**config.mk**
```make
export PLATFORM = ihp-sg13g2
export DESIGN_NAME = uart_transmitter
export DESIGN_NICKNAME = d
export VERILOG_FILES = /design/src/rtl/uart_pkg.sv /design/src/rtl/uart_baud_gen.sv /design/src/rtl/uart_transmitter.sv
export SDC_FILE = /design/constraint.sdc
export NUM_CORES = 1
export LEC_CHECK = 0
export BUFFER_PORTS_ARGS = -buffer_cell sg13g2_buf_2
export CAP_MARGIN = 20
export CORE_MARGIN = 18
export CORE_UTILIZATION = 53
export CTS_CLUSTER_SIZE = 6
export DETAILED_ROUTE_END_ITERATION = 10
export PLACE_DENSITY = 0.77
export SETUP_SLACK_MARGIN = 0.3
export SLEW_MARGIN = 25
export SYNTH_ARGS = -nofsm -noshare
export SYNTH_HDL_FRONTEND = slang
export SYNTH_SLANG_ARGS = --single-unit
```
**constraint.sdc**
```tcl
create_clock -name PCLK -period 1.1 [get_ports PCLK]
set_input_delay 0.11 -clock PCLK [delete_from_list [all_inputs] [get_ports PCLK]]
set_output_delay 0.11 -clock PCLK [all_outputs]
set_load 0.05 [all_outputs]
```
**src/rtl/uart_pkg.sv**
```systemverilog
// Shared definitions for the UART transmitter and receiver.
//   clks_per_bit : PCLK cycles per line bit (integer division)
//   cnt_width    : register width able to hold 0..n-1 (at least 1 bit)
//   line_state_t : line-level FSM states shared by both directions
//   IDLE_LEVEL   : level of an idle UART line
package uart_pkg;

    localparam logic IDLE_LEVEL = 1'b1;

    typedef enum logic [1:0] {
        IDLE  = 2'd0,
        START = 2'd1,
        DATA  = 2'd2,
        STOP  = 2'd3
    } line_state_t;

    function automatic int clks_per_bit(input int clk_freq, input int baud_rate);
        return clk_freq / baud_rate;
    endfunction

    function automatic int cnt_width(input int n);
        return (n < 2) ? 1 : $clog2(n);
    endfunction

endpackage

```
**src/rtl/uart_baud_gen.sv**
```systemverilog
// Bit-period counter. Counts 0..CLKS_PER_BIT-1 while run is high and
// wraps on its own, so consecutive bits need no restart.
// Ports:
//   pclk, preset : clock, asynchronous active-high reset
//   clear        : synchronous return of the count to 0 (wins over run)
//   run          : advance the count
//   bit_tick     : high on the last cycle of every bit period
module uart_baud_gen
    import uart_pkg::*;
#(
    parameter int CLKS_PER_BIT = 16
) (
    input  logic pclk,
    input  logic preset,
    input  logic clear,
    input  logic run,
    output logic bit_tick
);

    localparam int CNT_W = cnt_width(CLKS_PER_BIT);
    localparam logic [CNT_W-1:0] LAST = CNT_W'(CLKS_PER_BIT - 1);

    logic [CNT_W-1:0] count;

    always_ff @(posedge pclk or posedge preset) begin
        if (preset) begin
            count <= '0;
        end else if (clear) begin
            count <= '0;
        end else if (run) begin
            count <= (count == LAST) ? '0 : count + 1'b1;
        end
    end

    assign bit_tick = run & (count == LAST);

endmodule

```
**src/rtl/uart_transmitter.sv**
```systemverilog
// 8N1-style UART transmitter with a one-entry holding register so the
// next byte can be queued while a frame is on the line.
// Ports:
//   PCLK, PRESET : clock, asynchronous active-high reset
//   tx_en        : enable; when low new requests are ignored silently
//   tx_rst       : synchronous soft reset, highest priority
//   tx_start     : one-cycle request to send tx_data
//   tx_data      : byte captured when tx_start is accepted
//   tx_serial    : registered serial line, idles high
//   tx_ready     : holding register empty
//   tx_busy      : frame in progress
//   tx_done      : pulse on the last cycle of each stop bit
//   tx_error     : pulse the cycle after a request dropped by overrun
module uart_transmitter
    import uart_pkg::*;
#(
    parameter int BAUD_RATE = 9600,
    parameter int CLK_FREQ  = 100_000_000,
    parameter int DATA_BITS = 8
) (
    input  logic                 PCLK,
    input  logic                 PRESET,
    input  logic                 tx_en,
    input  logic                 tx_rst,
    input  logic                 tx_start,
    input  logic [DATA_BITS-1:0] tx_data,
    output logic                 tx_serial,
    output logic                 tx_ready,
    output logic                 tx_busy,
    output logic                 tx_done,
    output logic                 tx_error
);

    localparam int CLKS_PER_BIT = clks_per_bit(CLK_FREQ, BAUD_RATE);
    localparam int BIT_W = cnt_width(DATA_BITS);
    localparam logic [BIT_W-1:0] LAST_BIT = BIT_W'(DATA_BITS - 1);

    line_state_t          state, state_next;
    logic [DATA_BITS-1:0] shift_q, shift_next;
    logic [DATA_BITS-1:0] hold_q, hold_next;
    logic                 hold_valid, hold_valid_next;
    logic [BIT_W-1:0]     bit_cnt, bit_cnt_next;
    logic                 serial_next;
    logic                 error_next;
    logic                 bit_tick;
    logic                 accept;
    logic                 last_stop;
    logic [DATA_BITS-1:0] shifted;

    assign accept    = tx_start & tx_en;
    assign last_stop = (state == STOP) & bit_tick;
    assign shifted   = shift_q >> 1;

    // Counter is parked at 0 in IDLE so START always gets a full period.
    uart_baud_gen #(
        .CLKS_PER_BIT(CLKS_PER_BIT)
    ) u_baud (
        .pclk    (PCLK),
        .preset  (PRESET),
        .clear   (tx_rst | (state == IDLE)),
        .run     (state != IDLE),
        .bit_tick(bit_tick)
    );

    assign tx_busy  = (state != IDLE);
    assign tx_ready = ~hold_valid;
    assign tx_done  = last_stop & ~tx_rst;

    always_comb begin
        state_next      = state;
        shift_next      = shift_q;
        hold_next       = hold_q;
        hold_valid_next = hold_valid;
        bit_cnt_next    = bit_cnt;
        serial_next     = tx_serial;
        error_next      = 1'b0;

        if (tx_rst) begin
            state_next      = IDLE;
            shift_next      = '0;
            hold_next       = '0;
            hold_valid_next = 1'b0;
            bit_cnt_next    = '0;
            serial_next     = IDLE_LEVEL;
        end else begin
            case (state)
                IDLE: begin
                    if (accept) begin
                        shift_next   = tx_data;
                        bit_cnt_next = '0;
                        state_next   = START;
                        serial_next  = 1'b0;
                    end
                end
                START: begin
                    if (bit_tick) begin
                        state_next  = DATA;
                        serial_next = shift_q[0];
                    end
                end
                DATA: begin
                    if (bit_tick) begin
                        shift_next = shifted;
                        if (bit_cnt == LAST_BIT) begin
                            bit_cnt_next = '0;
                            state_next   = STOP;
                            serial_next  = IDLE_LEVEL;
                        end else begin
                            bit_cnt_next = bit_cnt + 1'b1;
                            serial_next  = shifted[0];
                        end
                    end
                end
                STOP: begin
                    if (bit_tick) begin
                        bit_cnt_next = '0;
                        if (hold_valid) begin
                            shift_next      = hold_q;
                            hold_valid_next = 1'b0;
                            state_next      = START;
                            serial_next     = 1'b0;
                        end else if (accept) begin
                            // Holding empty on the final stop cycle: bypass it
                            // so the new byte follows without a gap.
                            shift_next  = tx_data;
                            state_next  = START;
                            serial_next = 1'b0;
                        end else begin
                            state_next = IDLE;
                        end
                    end
                end
                default: begin
                    state_next  = IDLE;
                    serial_next = IDLE_LEVEL;
                end
            endcase

            if (accept && (state != IDLE)) begin
                if (hold_valid) begin
                    error_next = 1'b1;
                end else if (!last_stop) begin
                    hold_next       = tx_data;
                    hold_valid_next = 1'b1;
                end
            end
        end
    end

    always_ff @(posedge PCLK or posedge PRESET) begin
        if (PRESET) begin
            state      <= IDLE;
            shift_q    <= '0;
            hold_q     <= '0;
            hold_valid <= 1'b0;
            bit_cnt    <= '0;
            tx_serial  <= IDLE_LEVEL;
            tx_error   <= 1'b0;
        end else begin
            state      <= state_next;
            shift_q    <= shift_next;
            hold_q     <= hold_next;
            hold_valid <= hold_valid_next;
            bit_cnt    <= bit_cnt_next;
            tx_serial  <= serial_next;
            tx_error   <= error_next;
        end
    end

endmodule

```
==> results.md, run 1 <==
| Metric | This run | Unit |
| --- | --- | --- |
| Gate count after technology mapping | 223 | - |
| Vias in the first global route | 1889 | - |
| Hold violation count in the final report | 0 | - |
| RSZ-0062 raised after global routing | yes | - |
| Number of inserted filler cells in the final layout | 282 | - |
| First-iteration detailed-routing DRC count | 95 | - |
| Area inside the core boundary | 0.006554 | mm^2 |
| Total number of yosys warnings | 1 | - |
| Static power due to leakage | 146.1 | nW |
| CP Class | flop to output port | - |
| Min Tclk post-route | 1.346 | ns |
| Violated checks | setup timing | - |
| Pins over their fanout limit | 0 | - |
| Layout Nets | 327 | - |
| Worst setup slack after layout | -0.2456 | ns |
| Number of antenna violations at the first check in global routing | 0 | - |
| Site Rows | 21 | - |
| FMAX | 743.2 | MHz |
| Pwr dens | 611.5 | mW/mm^2 |
| Max-cap viol count | 0 | - |
| Portion of the post-synthesis area used by sequential elements | 50.87 | % |
| Number of buffers inserted by hold repair at cts | 0 | - |
| Number of H-tree levels | 3 | - |
| Worst Skew | 0.009333 | ns |
| Number of nets produced by synthesis | 236 | - |
| Via-per-instance ratio | 6.238 | - |
| Number of nets with antenna violations after routing | 0 | - |
| Synthesized-area fraction occupied by and/or/nand/nor cells | 22.51 | % |
| Average wire per standard cell | 23.55 | um |
| Latest clock arrival within the worst-skew pair | 0.23 | ns |
| Count of distinct cell types in the synthesized netlist | 27 | - |
| Number of design rule violations left after detail routing | 0 | - |
| Reg clk slew, reported paths | 0.05 | ns |
| Total congestion overflow after global routing | 0 | - |
| Maximum number of buffers from clock root to sink | 2 | - |
| Largest voltage drop on the vdd net | 6.193 | mV |
| Initial Utilization | 55.84 | % |
| Clock tree from TritonCTS | built | - |
| Routability cong. | 0.4639 | - |
| Cell with the most instances after synthesis | dfrbpq_1 | - |
| Tap cells | 0 | - |
| DR vias | 1990 | - |
| HPWL reported at the end of detailed placement | 4958 | um |
| Layout Utilization | 72.92 | % |
| Data required time of the critical path | 0.99 | ns |
| Total count of max-transition violations in the final report | 0 | - |
| Worst r2r path cells | 8 | - |
| Top flip-flop cell by instance count after synthesis | dfrbpq_1 | - |
| Chip Height | 119.1 | um |
| Total of flip-flops plus latches after synthesis | 38 | - |
| Mux share of post-synthesis cell area | 4.462 | % |
| Main combinational cell family by area after synthesis | simple AND/OR/NAND/NOR gates | - |
| Crit Path Max Fanout | 2 | - |
| Maximum number of pins on one net before global-route repair | 9 | - |
| Total cell area at the placement stage | 0.004204 | mm^2 |
| Total clock buffers created by CTS | 9 | - |
| CTS root buf | buf_4 | - |
| Outcome | finished, violations left | - |
| Mean area per synthesized cell | 16.41 | um^2 |
| Overall die width | 119.1 | um |
| Drt total wl | 7511 | um |
| Final instance area | 0.004779 | mm^2 |
| Top Ports | 18 | - |
| # clock sinks | 38 | - |
| Cell type with the largest total area after synthesis | dfrbpq_1 | - |
| Class of the most critical hold timing path | input port to flop | - |
| Final critical-path share of the clock period | 122.3 | % |
| Count of final setup violators | 29 | - |
| Leading post-synthesis cells by cell area | dfrbpq_1, o21ai_1, nor2_1 | - |
| Leading post-synthesis cells by instance count | dfrbpq_1, o21ai_1, nor2_1 | - |
| Fraction of the mapped netlist area in compound gates | 12.88 | % |
| Relative slew slack | 85.68 | % |
| Global Route Usage Sum | 7.340 | % |
| Startpoint type of the worst setup path | flop | - |
| Transition time of the tightest slew-check pin | 0.3589 | ns |
| Ant. Diodes | 0 | - |
| Synthesized-area fraction occupied by xor and xnor cells | 5.157 | % |
| Area share of the largest cell type after synthesis | 50.87 | % |
| Netlist area before placement | 0.003660 | mm^2 |
| Share of cells above drive strength 1 | 24.45 | % |
| Arrival time reported for the critical path endpoint | 1.24 | ns |
| Worst setup EP type | output port | - |
| Instance count along the most critical hold path | 2 | - |
| Area Growth Syn to Fin | 30.59 | % |
| First-pass detailed-route iteration total | 5 | - |
| Area enclosed by the die boundary | 0.01418 | mm^2 |
| First-pass GRT wire length | 11360 | um |
| Number of buffers added on ports | 17 | - |
| Pre-CTS setup slack | -0.08398 | ns |
## registers in the layout, summed over array words and instances, names as in the netlist
signal / cells
bit_cnt: 3
hold_q: 8
hold_valid: 1
shift_q: 8
state: 2
tx_error: 1
tx_serial: 1
u_baud.count: 14
## layout by cell type (no fill, tap or decap)
cell type,n
mux2_1,9
buf_8,8
inv_2,2
and4_1,4
o21ai_1,30
dfrbpq_1,32
and2_1,4
nor2_1,18
xor2_1,9
xnor2_1,4
buf_1,52
nand4_1,4
nor2b_1,13
dfrbpq_2,6
nor4_1,1
buf_4,12
nand2b_1,2
and2_2,2
and4_2,1
a21oi_2,3
buf_16,2
or4_1,1
a221oi_1,3
nor2_2,6
nand2_1,9
nand3_1,15
a21oi_1,4
a22oi_1,8
inv_8,1
nand3b_1,2
nor3_2,2
or2_2,1
or2_1,2
nor3_1,3
inv_1,12
buf_2,30
nand2_2,2
## report_power, final
group          internal, W  switching (W)  total, W
sequential         0.00191      0.0000133   0.00193
clock             0.000356       0.000338  0.000695
combinational     0.000137       0.000163  0.000300
## critical path, cell delays in order, from the launching register on
cell and delay (ns):
dfrbpq_2 0.19, and4_2 0.19, nand4_1 0.16, buf_2 0.12
or2_2 0.15, nor3_2 0.10, buf_8 0.12
## stage by stage
stage	std cells	TNS, ns	total power [W]	hold WS (ns)
2_1_floorplan	223	-1.029	0.002086	0.2385
3_3_place_gp	282	-0.4499	0.002165	0.2816
3_5_place_dp	283	-1.316	0.002170	0.2862
4_1_cts	313	-2.367	0.002890	0.05480
5_1_grt	319	-5.525	0.003025	0.06212
6_report	319	-3.696	0.002922	0.07258
## layer usage
metal | global-route usage [%] | vias up | wire length, um | share of wire [%]
Metal5 | 0 | - | 58 | 0.77
Metal4 | 0 | 5 | 625 | 8.3
Metal3 | 11.18 | 110 | 3145 | 42
Metal2 | 19.18 | 883 | 3682 | 49
Metal1 | - | 992 | - | -
## kinds of logic after synthesis
group,count (synthesis)
buf+inv,23
flops,38
compound gates,48
simple gates,92
xor+xnor,13
mux,9
## timing repair
action,in CTS,in global routing
hold endpoints to repair,0,0
gates cloned,0,0
pin swaps,9,5
setup endpoints to repair,39,41
setup buffers,14,6
gates resized for setup,25,17
## path summary, 6_finish.rpt
kind / end / from / slack (ns)
min: hold_valid / tx_rst / 0.07
min in group asynchronous: u_baud.count[4] / PRESET / 0.15
min reg2reg: shift_q[3] / shift_q[3] / 0.30
max reg2reg: state[1] / u_baud.count[0] / -0.21
max: tx_done / u_baud.count[0] / -0.25
max in group asynchronous: state[1] / PRESET / 0.64
## area by class of cell
| cell class | instances | area, um^2 | share of cell area, % |
|---|---|---|---|
| sequential | 38 | 1872 | 39.18 |
| inverter | 13 | 87.09 | 1.822 |
| clock buffer | 14 | 166.9 | 3.493 |
| multi-input combinational | 162 | 1706 | 35.69 |
| clock inverter | 2 | 10.89 | 0.2278 |
| timing repair buffer | 90 | 936.2 | 19.59 |
No activity file was read; power rests on OpenSTA's default activity.
==> run 2, diff against run 1 <==
--- a/config.mk
+++ b/config.mk
@@ -6,12 +6,14 @@
 export NUM_CORES = 1
 export LEC_CHECK = 0
 export BUFFER_PORTS_ARGS = -buffer_cell sg13g2_buf_2
-export CAP_MARGIN = 20
+export CAP_MARGIN = 40
 export CORE_MARGIN = 18
-export CORE_UTILIZATION = 53
+export CORE_UTILIZATION = 54
+export CTS_BUF_LIST = sg13g2_buf_8
+export CTS_CLUSTER_DIAMETER = 40
 export CTS_CLUSTER_SIZE = 6
 export DETAILED_ROUTE_END_ITERATION = 10
-export PLACE_DENSITY = 0.77
+export PLACE_DENSITY = 0.78
 export SETUP_SLACK_MARGIN = 0.3
 export SLEW_MARGIN = 25
 export SYNTH_ARGS = -nofsm -noshare
==> results.md, run 2 (synthesized netlist as in run 1, its figures left out) <==
| Metric | This run | Unit | Change |
| --- | --- | --- | --- |
| Data required time of the critical path | 1.14 | ns | was 0.99 ns |
| First-pass detailed-route iteration total | 4 | - | was 5 |
| Registers with the most flip-flops | u_baud.count: 14 flops, hold_q: 8 flops, shift_q: 8 flops | - | unchanged |
| Max-cap viol count | 0 | - | unchanged |
| Number of buffers inserted by hold repair at cts | 0 | - | unchanged |
| Sequential cell area | 0.001872 | mm^2 | unchanged |
| Average wire per standard cell | 24.49 | um | was 23.55 um |
| Number of H-tree levels | 3 | - | unchanged |
| # clock sinks | 38 | - | unchanged |
| Clock tree from TritonCTS | built | - | unchanged |
| Reg with most FFs | u_baud.count | - | unchanged |
| Latest clock arrival within the worst-skew pair | 0.17 | ns | was 0.23 ns |
| Area Growth Syn to Fin | 33.71 | % | was 30.59% |
| Worst Skew | 0.005436 | ns | was 0.009333 ns |
| Largest voltage drop on the vdd net | 11.77 | mV | was 6.193 mV |
| Total count of max-transition violations in the final report | 0 | - | unchanged |
| Tap cells | 0 | - | unchanged |
| Fin Setup TNS | -5.078 | ns | was -3.696 ns |
| Layout Nets | 329 | - | was 327 |
| Site Rows | 21 | - | unchanged |
| HPWL reported at the end of detailed placement | 5106 | um | was 4958 um |
| Metal4 Wirelength | 480 | um | was 625 um |
| Drt total wl | 7838 | um | was 7511 um |
| Arrival time reported for the critical path endpoint | 1.35 | ns | was 1.24 ns |
| First-pass GRT wire length | 12570 | um | was 11360 um |
| Final critical-path share of the clock period | 119.2 | % | was 122.3% |
| Via-per-instance ratio | 6.244 | - | was 6.238 |
| Static power due to leakage | 143.7 | nW | was 146.1 nW |
| Reg clk slew, reported paths | 0.03 | ns | was 0.05 ns |
| Class of the most critical hold timing path | input port to flop | - | unchanged |
| Number of flip-flops in the largest register | 14 | - | unchanged |
| Commonest cells after routing, fill and taps aside | buf_1, dfrbpq_1, o21ai_1 | - | was buf_1, dfrbpq_1, o21ai_1, buf_2, nor2_1 |
| Number of antenna violations at the first check in global routing | 0 | - | unchanged |
| Worst setup EP type | flop | - | was output port |
| Global Route Usage Sum | 8.200 | % | was 7.340% |
| Sum of routed wire segments on Metal2 | 4076 | um | was 3682 um |
| FMAX | 762.5 | MHz | was 743.2 MHz |
| Chip Height | 118.3 | um | was 119.1 um |
| Most common library cell in the layout ignoring fill and taps | buf_1 | - | unchanged |
| Combined area of the multi-input logic cells | 0.001713 | mm^2 | was 0.001706 mm^2 |
| Total clock buffers created by CTS | 9 | - | unchanged |
| Area inside the core boundary | 0.006516 | mm^2 | was 0.006554 mm^2 |
| Final instance area | 0.004893 | mm^2 | was 0.004779 mm^2 |
| Number of buffers added on ports | 17 | - | unchanged |
| Count of final setup violators | 32 | - | was 29 |
| Routability cong. | 0.4581 | - | was 0.4639 |
| CTS root buf | buf_8 | - | was buf_4 |
| Overall die width | 118.3 | um | was 119.1 um |
| RSZ-0062 raised after global routing | yes | - | unchanged |
| Ant. Diodes | 0 | - | unchanged |
| Vias in the first global route | 1991 | - | was 1889 |
| Post-route non-filler standard cell count | 320 | - | was 319 |
| Area enclosed by the die boundary | 0.01400 | mm^2 | was 0.01418 mm^2 |
| Outcome | finished, violations left | - | unchanged |
| Relative slew slack | 90.56 | % | was 85.68% |
| Min Tclk post-route | 1.312 | ns | was 1.346 ns |
| Crit Path Max Fanout | 3 | - | was 2 |
| Number of nets with antenna violations after routing | 0 | - | unchanged |
| Post-route total power | 0.003234 | W | was 0.002922 W |
| Total cell area at the placement stage | 0.004189 | mm^2 | was 0.004204 mm^2 |
| Share of cells above drive strength 1 | 23.44 | % | was 24.45% |
| Maximum number of pins on one net before global-route repair | 9 | - | unchanged |
| Pre-CTS setup slack | -0.06793 | ns | was -0.08398 ns |
| Number of inserted filler cells in the final layout | 260 | - | was 282 |
| Total Metal3 wirelength after detailed routing | 3280 | um | was 3145 um |
| DR vias | 1998 | - | was 1990 |
| Violated checks | setup timing | - | unchanged |
| Maximum number of buffers from clock root to sink | 2 | - | unchanged |
| First-iteration detailed-routing DRC count | 117 | - | was 95 |
| Pins over their fanout limit | 0 | - | unchanged |
| Pwr dens | 660.8 | mW/mm^2 | was 611.5 mW/mm^2 |
| Hold violation count in the final report | 0 | - | unchanged |
| Initial Utilization | 56.17 | % | was 55.84% |
| Worst setup slack after layout | -0.2115 | ns | was -0.2456 ns |
| Startpoint type of the worst setup path | flop | - | unchanged |
| Top Ports | 18 | - | unchanged |
| CP Class | flop to flop | - | was flop to output port |
| Total congestion overflow after global routing | 0 | - | unchanged |
| Number of design rule violations left after detail routing | 0 | - | unchanged |
| Number of placed instances, taps included | 284 | - | was 283 |
| Transition time of the tightest slew-check pin | 0.2368 | ns | was 0.3589 ns |
==> run 2: cell types whose count changed in the layout (fill, tap and decap cells not counted) <==
| cell | delta |
|---|---|
| nor4_1 | -1 |
| buf_2 | -5 |
| nor4_2 | +1 |
| buf_4 | -11 |
| buf_8 | +12 |
| or2_1 | -1 |
| a21oi_1 | +1 |
| or2_2 | +1 |
| inv_1 | +4 |
| a21oi_2 | -1 |
| buf_1 | +1 |
==> run 2: critical path, cell delays in order, from the launching register on <==
cell,delay [ns]
dfrbpq_2,0.18
and4_2,0.19
nand4_1,0.14
buf_2,0.12
buf_2,0.08
buf_8,0.07
o21ai_1,0.18
buf_1,0.12
a221oi_1,0.09
==> run 2: routing by layer <==
metal   part of all wire, %  track usage (%)  vias up
Metal5                    0                0        -
Metal4                  6.1           0.1700        0
Metal3                   42            12.11       92
Metal2                   52            21.76      904
Metal1                    -                -     1002
==> run 2: final timing paths <==
path | start | end | slack (ns) | cells past startpoint
max | u_baud.count[3] | state[0] | -0.21 | 8
min reg2reg | tx_serial | tx_serial | 0.30 | 2
min | tx_rst | hold_valid | 0.13 | 2
max in group asynchronous | PRESET | bit_cnt[2] | 0.61 | 3
min in group asynchronous | PRESET | u_baud.count[2] | 0.19 | 2
max reg2reg | u_baud.count[3] | state[0] | -0.21 | 8
==> run 2: area by class of cell <==
type                    count  area share (%)
inverters                  13           1.780
multi-input cells         162           35.00
clock inverters             6          0.6674
repair buffers             92           19.95
clock buffers               9           4.338
flip-flops and latches     38           38.26
==> run 2: power breakdown <==
group / switching (W) / internal, W
clock: 0.000388 / 0.000617
combinational: 0.000163 / 0.000130
sequential: 0.0000144 / 0.00192
==> run 2: repair_timing <==
item / in CTS / in global routing
cloned: 0 / 0
pin swaps: 9 / 10
setup endpoints to repair: 39 / 40
setup buffers: 18 / 3
resized for setup: 37 / 9
==> run 2: metrics by stage <==
| step | utilization, % | hold slack [ns] |
|---|---|---|
| finish | 75.10 | 0.1271 |
| global route | 75.10 | 0.1209 |
| CTS | 73.82 | 0.09764 |
| detailed placement | 64.30 | 0.2770 |
| global placement | 64.30 | 0.2762 |
| floorplan | - | 0.2385 |
==> run 3, diff against run 2 <==
--- a/config.mk
+++ b/config.mk
@@ -8,12 +8,11 @@
 export BUFFER_PORTS_ARGS = -buffer_cell sg13g2_buf_2
 export CAP_MARGIN = 40
 export CORE_MARGIN = 18
-export CORE_UTILIZATION = 54
+export CORE_UTILIZATION = 40
 export CTS_BUF_LIST = sg13g2_buf_8
 export CTS_CLUSTER_DIAMETER = 40
 export CTS_CLUSTER_SIZE = 6
 export DETAILED_ROUTE_END_ITERATION = 10
-export PLACE_DENSITY = 0.78
 export SETUP_SLACK_MARGIN = 0.3
 export SLEW_MARGIN = 25
 export SYNTH_ARGS = -nofsm -noshare
==> results.md, run 3 (synthesized netlist as in run 1, its figures left out) <==
| Metric | This run | Unit | Change |
| --- | --- | --- | --- |
| Pre-CTS setup slack | -0.08054 | ns | was -0.06793 ns |
| Vias in the first global route | 1939 | - | was 1991 |
| HPWL reported at the end of detailed placement | 4792 | um | was 5106 um |
| Layout Nets | 323 | - | was 329 |
| Registers with the most flip-flops | u_baud.count: 14 flops, hold_q: 8 flops, shift_q: 8 flops | - | unchanged |
| Fin Setup TNS | -2.187 | ns | was -5.078 ns |
| CP Class | flop to output port | - | was flop to flop |
| Area enclosed by the die boundary | 0.01733 | mm^2 | was 0.01400 mm^2 |
| First-iteration detailed-routing DRC count | 127 | - | was 117 |
| Outcome | finished, violations left | - | unchanged |
| Min Tclk post-route | 1.270 | ns | was 1.312 ns |
| Average wire per standard cell | 21.61 | um | was 24.49 um |
| Static power due to leakage | 290.4 | nW | was 143.7 nW |
| Number of nets with antenna violations after routing | 0 | - | unchanged |
| Startpoint type of the worst setup path | flop | - | unchanged |
| Latest clock arrival within the worst-skew pair | 0.17 | ns | about the same |
| Arrival time reported for the critical path endpoint | 1.16 | ns | was 1.35 ns |
| Number of H-tree levels | 3 | - | unchanged |
| Most common library cell in the layout ignoring fill and taps | buf_1 | - | unchanged |
| Post-route non-filler standard cell count | 315 | - | was 320 |
| Number of buffers inserted by hold repair at cts | 0 | - | unchanged |
| Number of flip-flops in the largest register | 14 | - | unchanged |
| Critical path's largest stage delay | 0.19 | ns | about the same |
| Largest delay share family, worst path | simple AND/OR/NAND/NOR gates | - | was buffers and inverters |
| Overall die width | 131.7 | um | was 118.3 um |
| Commonest cells after routing, fill and taps aside | buf_1, dfrbpq_1, o21ai_1 | - | unchanged |
| Area inside the core boundary | 0.008981 | mm^2 | was 0.006516 mm^2 |
| Reg clk slew, reported paths | 0.03 | ns | about the same |
| Chip Height | 131.7 | um | was 118.3 um |
| CTS root buf | buf_8 | - | unchanged |
| Number of antenna violations at the first check in global routing | 0 | - | unchanged |
| Maximum number of pins on one net before global-route repair | 9 | - | unchanged |
| Pins over their fanout limit | 0 | - | unchanged |
| RSZ-0062 raised after global routing | yes | - | unchanged |
| Crit Path Max Fanout | 2 | - | was 3 |
| First-pass GRT wire length | 11240 | um | was 12570 um |
| Routability cong. | 0.4657 | - | was 0.4581 |
| Ant. Diodes | 0 | - | unchanged |
| Slowest library cell on the worst path | and4_2 | - | unchanged |
| Combined area of the multi-input logic cells | 0.001700 | mm^2 | was 0.001713 mm^2 |
| Share of cells above drive strength 1 | 21.59 | % | was 23.44% |
| Number of inserted filler cells in the final layout | 518 | - | was 260 |
| Class of the most critical hold timing path | input port to flop | - | unchanged |
| Max-cap viol count | 0 | - | unchanged |
| Reg with most FFs | u_baud.count | - | unchanged |
| Sequential cell area | 0.001869 | mm^2 | was 0.001872 mm^2 |
| Transition time of the tightest slew-check pin | 0.2040 | ns | was 0.2368 ns |
| FMAX | 787.6 | MHz | was 762.5 MHz |
| Site Rows | 25 | - | was 21 |
| DR vias | 1893 | - | was 1998 |
| Count of final setup violators | 28 | - | was 32 |
| Ordered cell list for the critical path | and4_2 > nand4_1 > buf_2 > or2_2 > nor3_2 > buf_8 | - | was and4_2 > nand4_1 > buf_2 > buf_2 > buf_8 > o21ai_1 > buf_1 > a221oi_1 |
| Maximum number of buffers from clock root to sink | 2 | - | unchanged |
| Buffers and inverters on the worst path | 2 | - | was 4 |
| First-pass detailed-route iteration total | 4 | - | unchanged |
| Initial Utilization | 40.75 | % | was 56.17% |
| Violated checks | setup timing | - | unchanged |
| Worst Skew | 0.004912 | ns | was 0.005436 ns |
| Worst setup slack after layout | -0.1697 | ns | was -0.2115 ns |
| Drt total wl | 6808 | um | was 7838 um |
| Area Growth Syn to Fin | 29.50 | % | was 33.71% |
| Total count of max-transition violations in the final report | 0 | - | unchanged |
| Top Ports | 18 | - | unchanged |
| Number of placed instances, taps included | 281 | - | was 284 |
| # clock sinks | 38 | - | unchanged |
| Total congestion overflow after global routing | 0 | - | unchanged |
| Number of design rule violations left after detail routing | 0 | - | unchanged |
| Data required time of the critical path | 0.99 | ns | was 1.14 ns |
| Relative slew slack | 91.86 | % | was 90.56% |
| Largest voltage drop on the vdd net | 4.935 | mV | was 11.77 mV |
| Via-per-instance ratio | 6.010 | - | was 6.244 |
| Total clock buffers created by CTS | 9 | - | unchanged |
| Global Route Usage Sum | 5.786 | % | was 8.200% |
| Hold violation count in the final report | 0 | - | unchanged |
| Worst setup EP type | output port | - | was flop |
| Pwr dens | 677.1 | mW/mm^2 | was 660.8 mW/mm^2 |
| Number of buffers added on ports | 17 | - | unchanged |
| Clock tree from TritonCTS | built | - | unchanged |
| Tap cells | 0 | - | unchanged |
| Final critical-path share of the clock period | 115.4 | % | was 119.2% |
run 3: cell count changes in the layout (fill, tap and decap cells not counted), moves of 2 or more:
cell      delta
buf_1        -4
buf_8        -4
buf_2        +2
dfrbpq_1     +2
dfrbpq_2     -2
run 3: through the flow:
| stage | power, W | hold slack [ns] | util, % | area (um^2) |
|---|---|---|---|---|
| floorplan | 0.002086 | 0.2385 | - | 3714 |
| global placement | 0.002168 | 0.2840 | 46.83 | 4206 |
| detailed placement | 0.002170 | 0.2845 | 46.83 | 4206 |
| CTS | 0.003214 | 0.1439 | 51.78 | 4650 |
| global route | 0.003311 | 0.1579 | 52.77 | 4739 |
| finish | 0.003209 | 0.1576 | 52.77 | 4739 |
run 3: worst paths after layout:
| check | from | end | slack (ns) | depth (start not counted) |
|---|---|---|---|---|
| min in group asynchronous | PRESET | hold_q[1] | 0.21 | 2 |
| worst max-delay path | u_baud.count[2] | tx_done | -0.17 | 6 |
| worst min-delay path | tx_data[4] | shift_q[4] | 0.16 | 3 |
| worst max register to register | u_baud.count[2] | hold_q[3] | -0.12 | 7 |
| worst min register to register | tx_serial | tx_serial | 0.29 | 2 |
| max in group asynchronous | PRESET | u_baud.count[12] | 0.55 | 4 |
run 3: repair_timing:
| action | 4_1_cts | 5_1_grt |
|---|---|---|
| pin swaps | 11 | 7 |
| setup endpoints to repair | 39 | 40 |
| resized for setup | 19 | 6 |
| setup buffers | 12 | 6 |
run 3: worst reg2reg max path, stage by stage, from the launching register on:
cell and delay (ns):
dfrbpq_2 0.18, and4_2 0.19, nand4_1 0.13, buf_1 0.10, o21ai_1 0.13, buf_8 0.13
mux2_1 0.16, nor2b_1 0.07
run 3: per-layer routing:
layer	up-vias	wire (um)	global-route usage (%)
Metal5	-	0	0
Metal4	0	190	0
Metal3	47	3075	9.268
Metal2	860	3542	14.55
Metal1	986	-	-
run 3: final cells by class:
cell class | count | share of cell area (%)
sequential | 38 | 39.43
clock buffer | 9 | 4.479
inverter | 13 | 1.685
multi-input combinational | 162 | 35.87
clock inverter | 7 | 0.8040
timing repair buffer | 86 | 17.73
run 3: power by group:
group / internal [W] / switching, W
Sequential: 0.00192 / 0.0000119
Clock: 0.000619 / 0.000395
Combinational: 0.000111 / 0.000150
Total: 0.00265 / 0.000557
